**src/rtl/btn_conditioner.sv**
```systemverilog
// -----------------------------------------------------------------------------
// btn_conditioner
//   Debounces five raw push-buttons and turns them into a held level plus
//   single-cycle strobes. A strobe fires when a press is accepted and, for
//   channels with auto-repeat enabled, periodically while the button is held.
//
// Ports
//   clk        : system clock, rising-edge active
//   reset      : asynchronous, active-low reset
//   btn_raw    : raw bouncing buttons, [0]=L [1]=R [2]=U [3]=D [4]=C
//   btn_level  : debounced button state, 1 = held (registered)
//   btn_pulse  : one-cycle press / auto-repeat strobes (registered)
// -----------------------------------------------------------------------------
module btn_conditioner #(
    parameter int unsigned DEBOUNCE_CYCLES = 1000000,
    parameter int unsigned REPEAT_DELAY    = 50000000,
    parameter int unsigned REPEAT_RATE     = 15000000,
    parameter logic [4:0]  REPEAT_EN       = 5'b01111
) (
    input  logic       clk,
    input  logic       reset,
    input  logic [4:0] btn_raw,
    output logic [4:0] btn_level,
    output logic [4:0] btn_pulse
);

    localparam int unsigned RMAX   = (REPEAT_DELAY > REPEAT_RATE) ? REPEAT_DELAY : REPEAT_RATE;
    localparam int unsigned DCNT_W = $clog2(DEBOUNCE_CYCLES + 1);
    localparam int unsigned RCNT_W = $clog2(RMAX + 1);

    localparam logic [DCNT_W-1:0] DC_LAST = DCNT_W'(DEBOUNCE_CYCLES - 1);
    localparam logic [RCNT_W-1:0] RD_LAST = RCNT_W'(REPEAT_DELAY - 1);
    localparam logic [RCNT_W-1:0] RR_LAST = RCNT_W'(REPEAT_RATE - 1);

    typedef enum logic [1:0] {
        IDLE            = 2'd0,
        CONFIRM_PRESS   = 2'd1,
        PRESSED         = 2'd2,
        CONFIRM_RELEASE = 2'd3
    } state_t;

    // Two-flop synchronizer; only sync_q is allowed to reach the FSMs.
    logic [4:0] sync_meta_q;
    logic [4:0] sync_q;

    always_ff @(posedge clk or negedge reset) begin
        if (!reset) begin
            sync_meta_q <= '0;
            sync_q      <= '0;
        end else begin
            sync_meta_q <= btn_raw;
            sync_q      <= sync_meta_q;
        end
    end

    for (genvar i = 0; i < 5; i++) begin : g_ch
        state_t            state_q, state_d;
        logic [DCNT_W-1:0] dcnt_q, dcnt_d;
        logic [RCNT_W-1:0] rcnt_q, rcnt_d;
        logic              first_q, first_d;  // next repeat uses REPEAT_DELAY
        logic              level_q, level_d;
        logic              pulse_q, pulse_d;

        always_comb begin
            state_d = state_q;
            dcnt_d  = dcnt_q;
            rcnt_d  = rcnt_q;
            first_d = first_q;
            level_d = level_q;
            pulse_d = 1'b0;

            case (state_q)
                IDLE: begin
                    level_d = 1'b0;
                    if (sync_q[i]) begin
                        state_d = CONFIRM_PRESS;
                        dcnt_d  = '0;
                    end
                end

                CONFIRM_PRESS: begin
                    if (!sync_q[i]) begin
                        state_d = IDLE;
                    end else if (dcnt_q == DC_LAST) begin
                        state_d = PRESSED;
                        pulse_d = 1'b1;
                        level_d = 1'b1;
                        rcnt_d  = '0;
                        first_d = 1'b1;
                    end else begin
                        dcnt_d = dcnt_q + 1'b1;
                    end
                end

                PRESSED: begin
                    if (!sync_q[i]) begin
                        state_d = CONFIRM_RELEASE;
                        dcnt_d  = '0;
                    end else if (REPEAT_EN[i]) begin
                        if (rcnt_q == (first_q ? RD_LAST : RR_LAST)) begin
                            pulse_d = 1'b1;
                            rcnt_d  = '0;
                            first_d = 1'b0;
                        end else begin
                            rcnt_d = rcnt_q + 1'b1;
                        end
                    end
                end

                CONFIRM_RELEASE: begin
                    // A glitch back to 1 returns to PRESSED silently and
                    // restarts the repeat schedule from the initial delay.
                    if (sync_q[i]) begin
                        state_d = PRESSED;
                        rcnt_d  = '0;
                        first_d = 1'b1;
                    end else if (dcnt_q == DC_LAST) begin
                        state_d = IDLE;
                        level_d = 1'b0;
                    end else begin
                        dcnt_d = dcnt_q + 1'b1;
                    end
                end

                default: begin
                    state_d = IDLE;
                    level_d = 1'b0;
                end
            endcase
        end

        always_ff @(posedge clk or negedge reset) begin
            if (!reset) begin
                state_q <= IDLE;
                dcnt_q  <= '0;
                rcnt_q  <= '0;
                first_q <= 1'b1;
                level_q <= 1'b0;
                pulse_q <= 1'b0;
            end else begin
                state_q <= state_d;
                dcnt_q  <= dcnt_d;
                rcnt_q  <= rcnt_d;
                first_q <= first_d;
                level_q <= level_d;
                pulse_q <= pulse_d;
            end
        end

        assign btn_level[i] = level_q;
        assign btn_pulse[i] = pulse_q;
    end

endmodule
```
**config.mk**
```make
export PLATFORM = asap7
export DESIGN_NAME = btn_conditioner
export DESIGN_NICKNAME = d
export VERILOG_FILES = /design/src/rtl/btn_conditioner.sv
export SDC_FILE = /design/constraint.sdc
export NUM_CORES = 1
export LEC_CHECK = 0
export BUFFER_PORTS_ARGS = -buffer_cell BUFx4_ASAP7_75t_R
export CAP_MARGIN = 40
export CORE_ASPECT_RATIO = 1.4
export CORE_MARGIN = 0.5
export CORE_UTILIZATION = 50
export CORNER = TC
export DETAILED_ROUTE_END_ITERATION = 8
export PLACE_DENSITY = 0.68
export SLEW_MARGIN = 30
export SYNTH_ARGS = -nofsm -noshare
export SYNTH_HDL_FRONTEND = slang
export SYNTH_SLANG_ARGS = --single-unit
```
**constraint.sdc**
```tcl
# times in ps, capacitances in fF
create_clock -name clk -period 400 [get_ports clk]
set_clock_uncertainty 10 [all_clocks]
set_input_delay 40 -clock clk [delete_from_list [all_inputs] [get_ports clk]]
set_output_delay 40 -clock clk [all_outputs]
set_load 2 [all_outputs]
```
[After elaboration in Yosys (flattened, before gate mapping)]
Cells that the tools add are included.
Operators by class
  add/sub/neg operators: 9
  multipliers: 0
  div/mod/pow operators: 0
  magnitude comparators: 0
  equality and inequality tests: 76
  shift operators: 0
  muxes and demuxes: 157
  bitwise gates (word level): 0
  reductions and logical operators: 37
Operators by type and width (count)
  $mux W26: 24
  $mux W20: 25
  $pmux W20 S4: 5
  $pmux W26 S3: 4
  $add A26 B1 Y26 const B: 4
  $eq A26 B26 Y1: 4
  $add A20 B1 Y20 const B: 5
  $eq A20 B20 Y1 const B: 5
  $ne A2 B2 Y1 const B: 42
  $mux W2: 30
  $mux W1: 51
  $reduce_and A5 Y1: 9
  $pmux W2 S4: 5
  $reduce_and A4 Y1: 10
  $ne A3 B3 Y1 const B: 10
  $pmux W1 S3: 9
  $reduce_bool A3 Y1: 9
  $reduce_and A6 Y1: 4
  $eq A2 B2 Y1 const B: 10
  $eq A2 B1 Y1 const B: 5
  $logic_not A2 Y1: 5
  $pmux W1 S2: 4
Storage, ports and cells
  register bits: 238
  bits in latches: 0
  RAM bits: 0
  bits in read-only memories: 0
  input bits: 7
  output and inout port bits: 10
  word-level logic and storage cells: 309
  memories kept: 0

[Depth between registers and ports, before layout]
Gate-level depths: netlist (run 1).
  depth in word-level cells: 5
  mapped depth: 9
  mapped depth without buffers: 7

[Least setup slack after synthesis (run 1)]
Ideal clock, no wire load.
  path kind: register -> register
  start point: reg g_ch[2].dcnt_q[16]
  end point: reg g_ch[2].rcnt_q[19]
  arrival: 337.1 ps
  setup slack: 33.4 ps
  cell stages (with the launch flop): 7
  path buffers: 0
  cell sequence: DFFASRHQNx1 > OR2x2 > OR5x1 > OR4x2 > AOI211x1 > AND5x1 > OA211x2
On the way
  longest elaborated chain between the ends: 3
RTL lines
  start, declared: line 58  | logic [DCNT_W-1:0] dcnt_q, dcnt_d;
  start signal, assigned: line 142  | dcnt_q <= dcnt_d;
  $eq A20 B20 Y1: line 84  | end else if (dcnt_q == DC_LAST) begin
  $ne A2 B2 Y1 (no line)
  $reduce_and A5 Y1 (no line)
  end signal, assigned: line 143  | rcnt_q <= rcnt_d;
  end, declared: line 59  | logic [RCNT_W-1:0] rcnt_q, rcnt_d;
No other way between the ends.
A chain may end at the register's enable or synchronous reset.

[Worst setup path in the final report (run 1)]
  start point: reg g_ch[1].dcnt_q[0]
  end point: reg g_ch[1].dcnt_q[17]
On the way
  longest elaborated chain between the ends: 4
  elaborated cells on any way between the ends: 6
RTL lines
  start, declared: line 58
  start signal, assigned: line 142
  $add A20 B1 Y20 / $eq A20 B20 Y1 (equally long branches)
  $mux W20 (*): line 84, 117
  $mux W20 (on tied branches): line 113, 82
  $pmux W20 S4 (*): line 72  | case (state_q)
Mark *: on every way between the ends. The rest lies on a longest branch, timed or not. The select of a mux whose other input is x is not followed.

==> results of run 1 <==
final timing paths:
kind / startpoint / to / slack, ps / cells after the start
worst min-delay path: btn_raw[1] / sync_meta_q[1] / 5 / 4
worst max-delay path: g_ch[1].dcnt_q[0] / g_ch[1].dcnt_q[17] / 11 / 7
max in group asynchronous: reset / g_ch[2].rcnt_q[2] / 303 / 5
worst min register to register: sync_meta_q[3] / sync_q[3] / 35 / 1
worst max register to register: g_ch[1].dcnt_q[0] / g_ch[1].dcnt_q[17] / 11 / 7
min in group asynchronous: reset / g_ch[3].rcnt_q[16] / 20 / 5
power by group through the flow:
stage               combinational (W)  sequential, W  clock (W)
global route                0.0000894       0.000418   0.000544
CTS                         0.0000822       0.000419   0.000524
detailed placement          0.0000778       0.000429          0
finish                      0.0000835       0.000418   0.000515
floorplan                   0.0000504       0.000430          0
global placement            0.0000773       0.000429          0
placed cells by master (no fill, tap or decap), types with 6 or more instances in the layout:
cell | synthesis | routed
BUFx3 | 1 | 55
OR4x1 | 75 | 75
DFFASRHQNx1 | 238 | 238
AND3x1 | 83 | 83
AO32x1 | 6 | 6
AND3x2 | 8 | 8
BUFx4 | 0 | 15
TIEHIx1 | 1 | 238
OR5x1 | 38 | 38
BUFx2 | 53 | 20
AND5x1 | 14 | 14
OR3x1 | 101 | 101
OAI21x1 | 70 | 70
NAND2x1 | 74 | 74
OAI22x1 | 8 | 8
INVx1 | 149 | 149
XOR2x2 | 18 | 18
AO22x1 | 6 | 6
AND2x2 | 44 | 44
NAND3x1 | 7 | 7
AND4x1 | 24 | 24
BUFx8 | 0 | 8
NOR2x1 | 55 | 55
BUFx6f | 2 | 7
AO31x2 | 6 | 6
AO21x1 | 55 | 55
AOI211x1 | 7 | 7
NOR3x1 | 7 | 7
OA21x2 | 28 | 28
OA211x2 | 52 | 52
XNOR2x2 | 22 | 22
OR2x2 | 56 | 56
BUFx16f | 0 | 12
AOI21x1 | 25 | 25
Yosys cell counts (6+ instances only):
master | instances | area (µm²)
DFFASRHQNx1 | 238 | 90.2
INVx1 | 149 | 6.52
OR3x1 | 101 | 8.84
AND3x1 | 83 | 7.26
OR4x1 | 75 | 7.65
NAND2x1 | 74 | 6.47
OAI21x1 | 70 | 8.16
OR2x2 | 56 | 4.90
AO21x1 | 55 | 4.81
NOR2x1 | 55 | 4.81
BUFx2 | 53 | 3.86
OA211x2 | 52 | 6.07
AND2x2 | 44 | 3.85
OR5x1 | 38 | 4.43
OA21x2 | 28 | 2.86
AOI21x1 | 25 | 2.92
AND4x1 | 24 | 2.45
XNOR2x2 | 22 | 3.53
XOR2x2 | 18 | 2.89
AND5x1 | 14 | 1.63
AND3x2 | 8 | 0.816
OAI22x1 | 8 | 1.17
AOI211x1 | 7 | 1.22
NAND3x1 | 7 | 1.12
NOR3x1 | 7 | 1.12
AO22x1 | 6 | 0.787
AO31x2 | 6 | 1.40
AO32x1 | 6 | 0.700
per-layer routing:
| layer | up-vias | global-route usage (%) | part of all wire [%] |
|---|---|---|---|
| M7 | - | 0 | 0 |
| M6 | 0 | 0 | 0 |
| M5 | 0 | 1.43 | 1.5 |
| M4 | 38 | 1.11 | 5.4 |
| M3 | 523 | 23.0 | 56 |
| M2 | 7737 | 21.6 | 37 |
| M1 | 5149 | - | - |
sequential cells by signal, indices dropped and copies added, names as in the netlist:
name          count
g_ch.pulse_q      5
g_ch.dcnt_q     100
g_ch.state_q     10
sync_q            5
g_ch.rcnt_q     104
g_ch.first_q      4
g_ch.level_q      5
sync_meta_q       5
cell families (layout without fill, tap and decap cells):
| kind of cell | count (synthesis) | count (layout) | share of synthesized area, % |
|---|---|---|---|
| AND/OR/NAND/NOR | 587 | 587 | 28.3 |
| AO/OA/AOI/OAI | 278 | 278 | 16.8 |
| flip-flops | 238 | 238 | 45.9 |
| buffers and inverters | 207 | 269 | 5.60 |
| XOR/XNOR | 41 | 41 | 3.36 |
| other | 1 | 238 | 0.0223 |
metrics by stage:
| stage | power, W | setup WS (ps) | util (%) | cell area (µm²) |
|---|---|---|---|---|
| 6_report | 0.00102 | 11.2 | 57.3 | 222 |
| 5_1_grt | 0.00105 | 5.47 | 57.3 | 222 |
| 4_1_cts | 0.00102 | 0.631 | 57.1 | 221 |
| 3_5_place_dp | 0.000507 | 9.38 | 55.2 | 214 |
| 3_3_place_gp | 0.000506 | 13.1 | 55.2 | 214 |
| 2_1_floorplan | 0.000481 | 33.4 | - | 207 |
worst min-delay path, cell delays in order:
cell and delay (ps):
BUFx2 15, BUFx2 17, BUFx4 24, BUFx2 18
what timing repair did:
| action | in CTS | in global routing |
|---|---|---|
| endpoints found under the setup margin | 0 | 2 |
| setup buffers | 0 | 6 |
| endpoints found under the hold margin | 75 | 0 |
| hold buffers | 20 | 0 |
area by class of cell:
class	count	area, µm²	share of cell area, %
Multi-Input combinational cell	906	95.1	42.9
Sequential cell	238	90.2	40.7
Inverter	149	6.52	2.94
Clock inverter	3	0.496	0.223
Tap cell	172	5.02	2.26
Tie cell	238	10.4	4.69
Timing Repair Buffer	97	8.92	4.02
Clock buffer	20	5.15	2.32
==> impl_results.md, run 1 <==
* Final slew viol count at 0
* Gate power share at ~8%
* Sequential area share after synthesis at 45.9%
* LEAKAGE at between 150 and 200 nW
* Via/cell ratio at around 7.4
* # setup viols final at 0
* Run status: complete, no violations
* CP Capture Type: flop
* Top Family by Delay on Critical Path: simple AND/OR/NAND/NOR gates
* DR WL/cell at approximately 1.9 µm
* Cells after DPL at approximately 1800
* Final Hold Fails at 0
* TritonRoute pass-1 iters at 4
* Total GRT Usage at under 10%
* Post-route ant nets at 0
* Max_cap viols at 0
* DRT M2 WL at roughly 1.3 mm
* WP data required at 457 ps
* Top Ports at 17
* Int Pwr at ~0.0007 W
* Clock Path Buffers at 3
* Pwr dens at around 4600 mW/mm²
* Maximum vdd drop at 7.19 mV
* Die Span X at 17.7 µm
* Clock Sinks at 238
* Starting Density at just over 50%
* Final Wtd Congestion at around 0.56
* Tmin final at ~400 ps
* Mapped Avg Cell Area at 0.145 µm²
* CTS H-tree lvls at 1
* Worst Path Arrival at approximately 450 ps
* Crit Path Category: reg2reg
* Largest net degree at the start of global routing at about 70
* Final wirelength at 3.51 mm
* Total grt overflow at 0
* Buf+Inv Stages, Crit Path at 1
* Remaining DRCs at 0
* Global-route wire length before repair at ~5.8 mm
* Root buffer cell: BUFx8
* Mapped Area at 196 µm²
* Num CTS Buffers at 14
* Synth cell types at 41
* Max Clk Rate at ~2600 MHz
* Routed via count at around 13000
* Final worst-path cycle share at 97.2%
* Core area at a little under 400 µm²
* Slew at the pin closest to its max-slew limit at approximately 140 ps
* Initial drt markers at ~330
* Die Ht at around 24 µm
* Critical Path Fanout Max at 6
* FILL cells at 2074
* I/O Buffers at 16
* RSZ-0062 raised after global routing: no
* Seq pwr share at between 40 and 50%
* WL M3 at 1.98 mm
* DR WL M4 at between 150 and 200 µm
* Slowest cell delay on critical path at 78 ps
* CTS tree: done
* Hold crit path type: in2reg
* Sw power at around 0.00031 W
* Synth warn at 1
* FP Rows at 86
* Setup TNS at 0 ps
* ANT cells at 0
* Sw Share at roughly 30%
* Flops & latches, synth at about 240
* Worst path slowest cell: DFFASRHQNx1
* Predominant post-synthesis flop cell: DFFASRHQNx1
* Post-DP HPWL at around 2.5 mm
* Die area at approximately 430 µm²
* Area delta synth->final at 13.0%
* Final hold slack at a little over 5 ps
* Async set or reset register ratio after synthesis at between 90% and 100%
* CP Cell Sequence: BUFx3, OR5x1, OR5x1, OR4x1, OR4x1, XOR2x2, AND2x2
* Slew HR at between 50% and 60%
* Worst-path clk slew at 18 ps
* Final Non-Filler Cells at roughly 1800
* Fin nets at 1651
* Startpoint Class: flop
* Skew-Pair Late Insertion Delay at about 83 ps
* Clock network power share at about 51%
* Number of global-route vias before repair at approximately 12000
* Synth Instances at about 1400
* Ratio of cells with drive above 1 in the final layout at between 20% and 30%
Note: power is estimated with default switching activity, not from simulation.
==> inputs of run 2 (changes only) <==
Settings changed: CORE_UTILIZATION 50 to 30, PLACE_DENSITY 0.68 to not set.
==> impl_results.md, run 2 (same netlist as run 1, synthesis figures left out) <==
* Total grt overflow at 0
* FP Rows at between 100 and 150
* I/O Buffers at 16
* Clock Sinks at about 240
* Max reg flops at 104
* Int Pwr at a little over 0.0007 W
* Global routing's busiest layer: M3
* Most frequent cells in the layout: DFFASRHQNx1 (238), TIEHIx1 (238), INVx1 (149)
* Starting Density at 30.4%
* Remaining DRCs at 0
* Maximum vdd drop at approximately 3 mV
* Tmin final at about 390 ps
* RSZ-0062 raised after global routing: no
* Max_cap viols at 0
* Num CTS Buffers at 15
* Sw Share at between 30% and 40%
* Skew-Pair Late Insertion Delay at 85 ps
* Fin nets at 1646
* Final Wtd Congestion at ~0.54
* Die Span X at ~23 µm
* M4 Usage GRT at 0.666%
* Root buffer cell: BUFx8
* Sw power at 0.000316 W
* Die Ht at 31.3 µm
* TritonRoute pass-1 iters at 4
* Post-DP HPWL at ~2.6 mm
* FILL cells at 2981
* Clock network power share at between 50% and 60%
* Global-route wire length before repair at roughly 6.1 mm
* Final slew viol count at 0
* # setup viols final at 0
* CTS tree: done
* Crit Path Category: reg2reg
* ANT cells at 0
* Final hold slack at between 6 and 7 ps
* Final worst-path cycle share at between 90% and 100%
* Startpoint Class: flop
* LEAKAGE at between 150 and 200 nW
* M3 usage at between 10% and 20%
* Clock Path Buffers at 3
* WP data required at between 400 and 500 ps
* Biggest register: g_ch.rcnt_q
* Seq pwr share at around two fifths
* Pwr dens at approximately 4600 mW/mm²
* Hold crit path type: in2reg
* Slew HR at between 40% and 50%
* Post-route ant nets at 0
* Final Hold Fails at 0
* Biggest regs: g_ch.rcnt_q: 104 flops, g_ch.dcnt_q: 100 flops, g_ch.state_q: 10 flops
* Worst-path clk slew at between 15 and 20 ps
* CTS H-tree lvls at 1
* Setup TNS at 0 ps
* Via/cell ratio at a little over 7
* Die area at 707 µm²
* Ratio of cells with drive above 1 in the final layout at 21.9%
* CP Capture Type: flop
* Worst Path Arrival at between 400 and 500 ps
* Slew at the pin closest to its max-slew limit at about 160 ps
* Top Ports at 17
* DR WL/cell at between 1.5 and 2 µm
* Number of global-route vias before repair at approximately 13000
* Area delta synth->final at 13.5%
* Core area at about 650 µm²
* Critical Path Fanout Max at 14
* Largest net degree at the start of global routing at 65
* Gate power share at around 8%
* Max Clk Rate at about 2600 MHz
* Initial drt markers at 278
* Routed via count at ~14000
* Run status: complete, no violations
* Total GRT Usage at roughly 6.3%
* Final wirelength at approximately 3.7 mm
* M2 GRT Util at 13.9%
[run 2: cell count changes in the layout (fill, tap and decap cells not counted), sizes merged]
cell,delta
INV,+2
CKINVDC,-1
BUF,-5
[run 2: power groups by stage]
stage / Clock [W] / Combinational [W] / Sequential [W]
floorplan: 0 / 0.0000504 / 0.000430
detailed placement: 0 / 0.0000784 / 0.000430
global placement: 0 / 0.0000777 / 0.000429
global route: 0.000565 / 0.0000892 / 0.000419
finish: 0.000532 / 0.0000829 / 0.000419
CTS: 0.000546 / 0.0000829 / 0.000420
[run 2: layout make-up]
type	instances	area (µm²)	share of cell area (%)
tap	222	6.47	2.91
clock buffer	21	5.35	2.40
sequential	238	90.2	40.5
multi-input combinational	906	95.1	42.7
timing repair buffer	91	8.38	3.76
tie	238	10.4	4.67
clock inverter	4	0.350	0.157
inverter	149	6.52	2.92
[run 2: final timing paths]
check | start | end | slack, ps | depth (start not counted)
min | btn_raw[1] | sync_meta_q[1] | 7 | 4
max | g_ch[1].dcnt_q[1] | g_ch[1].rcnt_q[5] | 13 | 7
max in group asynchronous | reset | g_ch[2].first_q | 264 | 5
min reg2reg | sync_meta_q[1] | sync_q[1] | 36 | 1
min in group asynchronous | reset | g_ch[1].rcnt_q[13] | 21 | 5
max reg2reg | g_ch[1].dcnt_q[1] | g_ch[1].rcnt_q[5] | 13 | 7
[run 2: per-stage QoR]
step	instances	power [W]	cell area [µm²]	util (%)	setup slack, ps
detailed placement	1823	0.000508	215	33.4	18.7
global route	1869	0.00107	223	34.5	3.44
CTS	1868	0.00105	223	34.5	13.2
finish	1869	0.00103	223	34.5	12.5
floorplan	1589	0.000481	207	-	33.4
global placement	1823	0.000507	215	33.4	20.0
[run 2: layer usage]
metal  up-vias  routed length (µm)
M2        7941                1370
M6           0                   0
M3         481                2090
M1        5140                   -
M4          38                 179
M7           -                   0
M5           0                  61
[run 2: timing repair]
| item | CTS | global route |
|---|---|---|
| hold endpoints to repair | 71 | 1 |
| hold buffers | 20 | 1 |
| setup buffers | 0 | 0 |
[run 2: critical path: stages (launching register included)]
cell and delay, ps:
DFFASRHQNx1 72, OR4x1 54, OR5x1 53, OA31x2 45, BUFx6f 32, OR4x1 44
XOR2x2 36, AND2x2 19
==> inputs of run 3 (changes only) <==
Settings changed: ABC_AREA set to 1, CAP_MARGIN 40 to not set, GPL_TIMING_DRIVEN set to 0.
==> impl_results.md, run 3 <==
* Run status: complete, no violations
* Die area at around 890 µm²
* ANT cells at 0
* FP Rows at roughly 130
* Setup TNS at 0 ps
* Final Non-Filler Cells at between 2000 and 3000
* Mapped Avg Cell Area at 0.127 µm²
* Slew at the pin closest to its max-slew limit at approximately 260 ps
* Starting Density at a little under a third
* Number of global-route vias before repair at around 16000
* LEAKAGE at 209 nW
* Final Wtd Congestion at approximately 0.55
* Ratio of cells with drive above 1 in the final layout at 16.3%
* Synth Instances at ~2000
* Final worst-path cycle share at between 90 and 100%
* Root buffer cell: BUFx8
* Synth cell types at 36
* Predominant post-synthesis flop cell: DFFASRHQNx1
* Final total power at roughly 0.0011 W
* Final wirelength at 4.58 mm
* RR Startpoint: g_ch[0].dcnt_q[0]
* Skew-Pair Late Insertion Delay at around 86 ps
* Hold crit path type: in2async
* Biggest regs: g_ch.rcnt_q: 104 flops, g_ch.dcnt_q: 100 flops, g_ch.state_q: 10 flops
* Global-route wire length before repair at just under 8 mm
* Final instance area at between 200 and 300 µm²
* CP Capture Type: flop
* Sequential area share after synthesis at 36.0%
* Tmin final at 373 ps
* Slew HR at 17.8%
* Initial drt markers at about 270
* Commonest non-fill, non-tap cell in the layout: NAND2x1
* Max reg flops at ~100
* Cells after DPL at between 2000 and 2500
* Reg2Reg Capture Point: g_ch[0].rcnt_q[19]
* Crit Path Category: reg2reg
* Synth top area share at approximately 36%
* Mapped Area at approximately 250 µm²
* DR WL M4 at about 190 µm
* Final slew viol count at 0
* WL M3 at ~2.6 mm
* Worst Path Arrival at between 400 and 500 ps
* Largest net degree at the start of global routing at 88
* DR WL/cell at 1.81 µm
* Critical Path Fanout Max at 10
* Total GRT Usage at under 10%
* Max_cap viols at 0
* Placed cell area at ~270 µm²
* Routed via count at 16685
* Final hold slack at between 15 and 20 ps
* R2r setup slk at between 20 and 30 ps
* I/O Buffers at 16
* # setup viols final at 0
* Via/cell ratio at approximately 6.6
* Die Span X at 25.4 µm
* Post-route ant nets at 0
* Num CTS Buffers at 16
* Most frequent cells in the layout: NAND2x1 (307), INVx1 (269), NOR2x1 (255)
* Fin nets at approximately 2300
* WP data required at between 400 and 500 ps
* RSZ-0062 raised after global routing: no
* Clock Sinks at between 200 and 250
* Die Ht at between 30 and 40 µm
* Area delta synth->final at 11.5%
* Max Used Layer: M5
* Final Hold Fails at 0
* Maximum vdd drop at between 2 and 2.5 mV
* Worst-path clk slew at between 15 and 20 ps
* PostCTS Resize Cnt at 0
* # Post-CTS Setup Buffers at 0
* Startpoint Class: flop
* Total grt overflow at 0
* Cell accounting for the most synthesized area: DFFASRHQNx1
* TritonRoute pass-1 iters at 4
* Pwr dens at roughly 4000 mW/mm²
* Most common cell in the netlist: NAND2x1
* DRT M2 WL at ~1.7 mm
* Max Clk Rate at 2680 MHz
* Remaining DRCs at 0
* Top post-synthesis cells by count: NAND2x1 (307), INVx1 (269), NOR2x1 (255)
* Flops & latches, synth at around 240
* Ranking of synthesized cells by area: DFFASRHQNx1 (36%), NAND2x1 (11%), OAI21x1 (9.7%)
* Core area at roughly 830 µm²
* R2R depth at 8
* CTS tree: done
* CTS H-tree lvls at 1
* Post-DP HPWL at around 3.4 mm
* Biggest register: g_ch.rcnt_q
* Async set or reset register ratio after synthesis at 100%
* Top Ports at 17
* Synth warn at 1
* Clock Path Buffers at 3
[run 3: cell types whose count changed in the layout (fill, tap and decap cells not counted), moves of 66 or more]
cell | previous run | this run
INVx1 | 149 | 269
NAND2x1 | 74 | 307
NOR2x1 | 55 | 255
OAI21x1 | 70 | 209
OR3x1 | 101 | 26
OR4x1 | 75 | 9
[run 3: cell families after synthesis]
logic type,Yosys count,synth area share [%]
xor gates and xnor gates,62,3.97
and+or+nand+nor,900,34.0
other,1,0.0175
AOI/OAI and AO/OA,436,18.9
buffers and inverters,340,7.05
DFF,238,36.0
[run 3: metrics by stage]
step	utilization, %	setup WS (ps)
6_report	33.7	26.6
5_1_grt	33.7	11.9
4_1_cts	33.7	28.5
3_5_place_dp	32.7	29.7
3_3_place_gp	32.5	-26.4
2_1_floorplan	-	71.3
[run 3: critical path: stages (launching register included)]
cell	delay, ps
DFFASRHQNx1	78
INVx1	32
AND3x1	39
NAND2x1	25
OAI21x1	33
NAND2x1	34
BUFx4f	39
BUFx4f	33
OAI21x1	18
[run 3: worst max-delay path by stage]
stage	slack, ps	endpoint	startpoint	cells after the start
2_1_floorplan	71	g_ch[3].rcnt_q[20]	g_ch[3].dcnt_q[1]	10
3_3_place_gp	-26	g_ch[1].first_q	reset	1
3_5_place_dp	30	g_ch[0].rcnt_q[19]	g_ch[0].dcnt_q[0]	8
4_1_cts	28	g_ch[0].rcnt_q[19]	g_ch[0].dcnt_q[1]	8
5_1_grt	12	g_ch[0].rcnt_q[14]	g_ch[0].dcnt_q[0]	8
6_report	27	g_ch[0].rcnt_q[19]	g_ch[0].dcnt_q[0]	8
[run 3: layer usage]
metal | up-vias | global-route usage, %
M7 | - | 0
M6 | 0 | 0
M4 | 38 | 0.688
M3 | 447 | 15.2
M2 | 9557 | 13.5
M5 | 0 | 0.871
M1 | 6643 | -
[run 3: layout make-up]
cell class | instances | area [µm²]
repair buffers | 43 | 4.83
fillers | 3938 | 550
flip-flops and latches | 238 | 90.2
tie cells | 238 | 10.4
well taps | 252 | 7.35
clock buffers | 24 | 5.96
multi-input cells | 1398 | 142
clock inverters | 2 | 0.190
plain buffers | 61 | 5.21
inverters | 279 | 12.5
[run 3: power breakdown]
part | switching [W] | internal [W] | total, W
sequential | 0.0000117 | 0.000416 | 0.000427
clock | 0.000259 | 0.000311 | 0.000570
combinational | 0.0000822 | 0.0000399 | 0.000122
total | 0.000353 | 0.000766 | 0.00112
[run 3: what timing repair did]
action	in CTS	in global routing
setup endpoints to repair	0	0
hold buffers	24	0
endpoints found under the hold margin	171	0
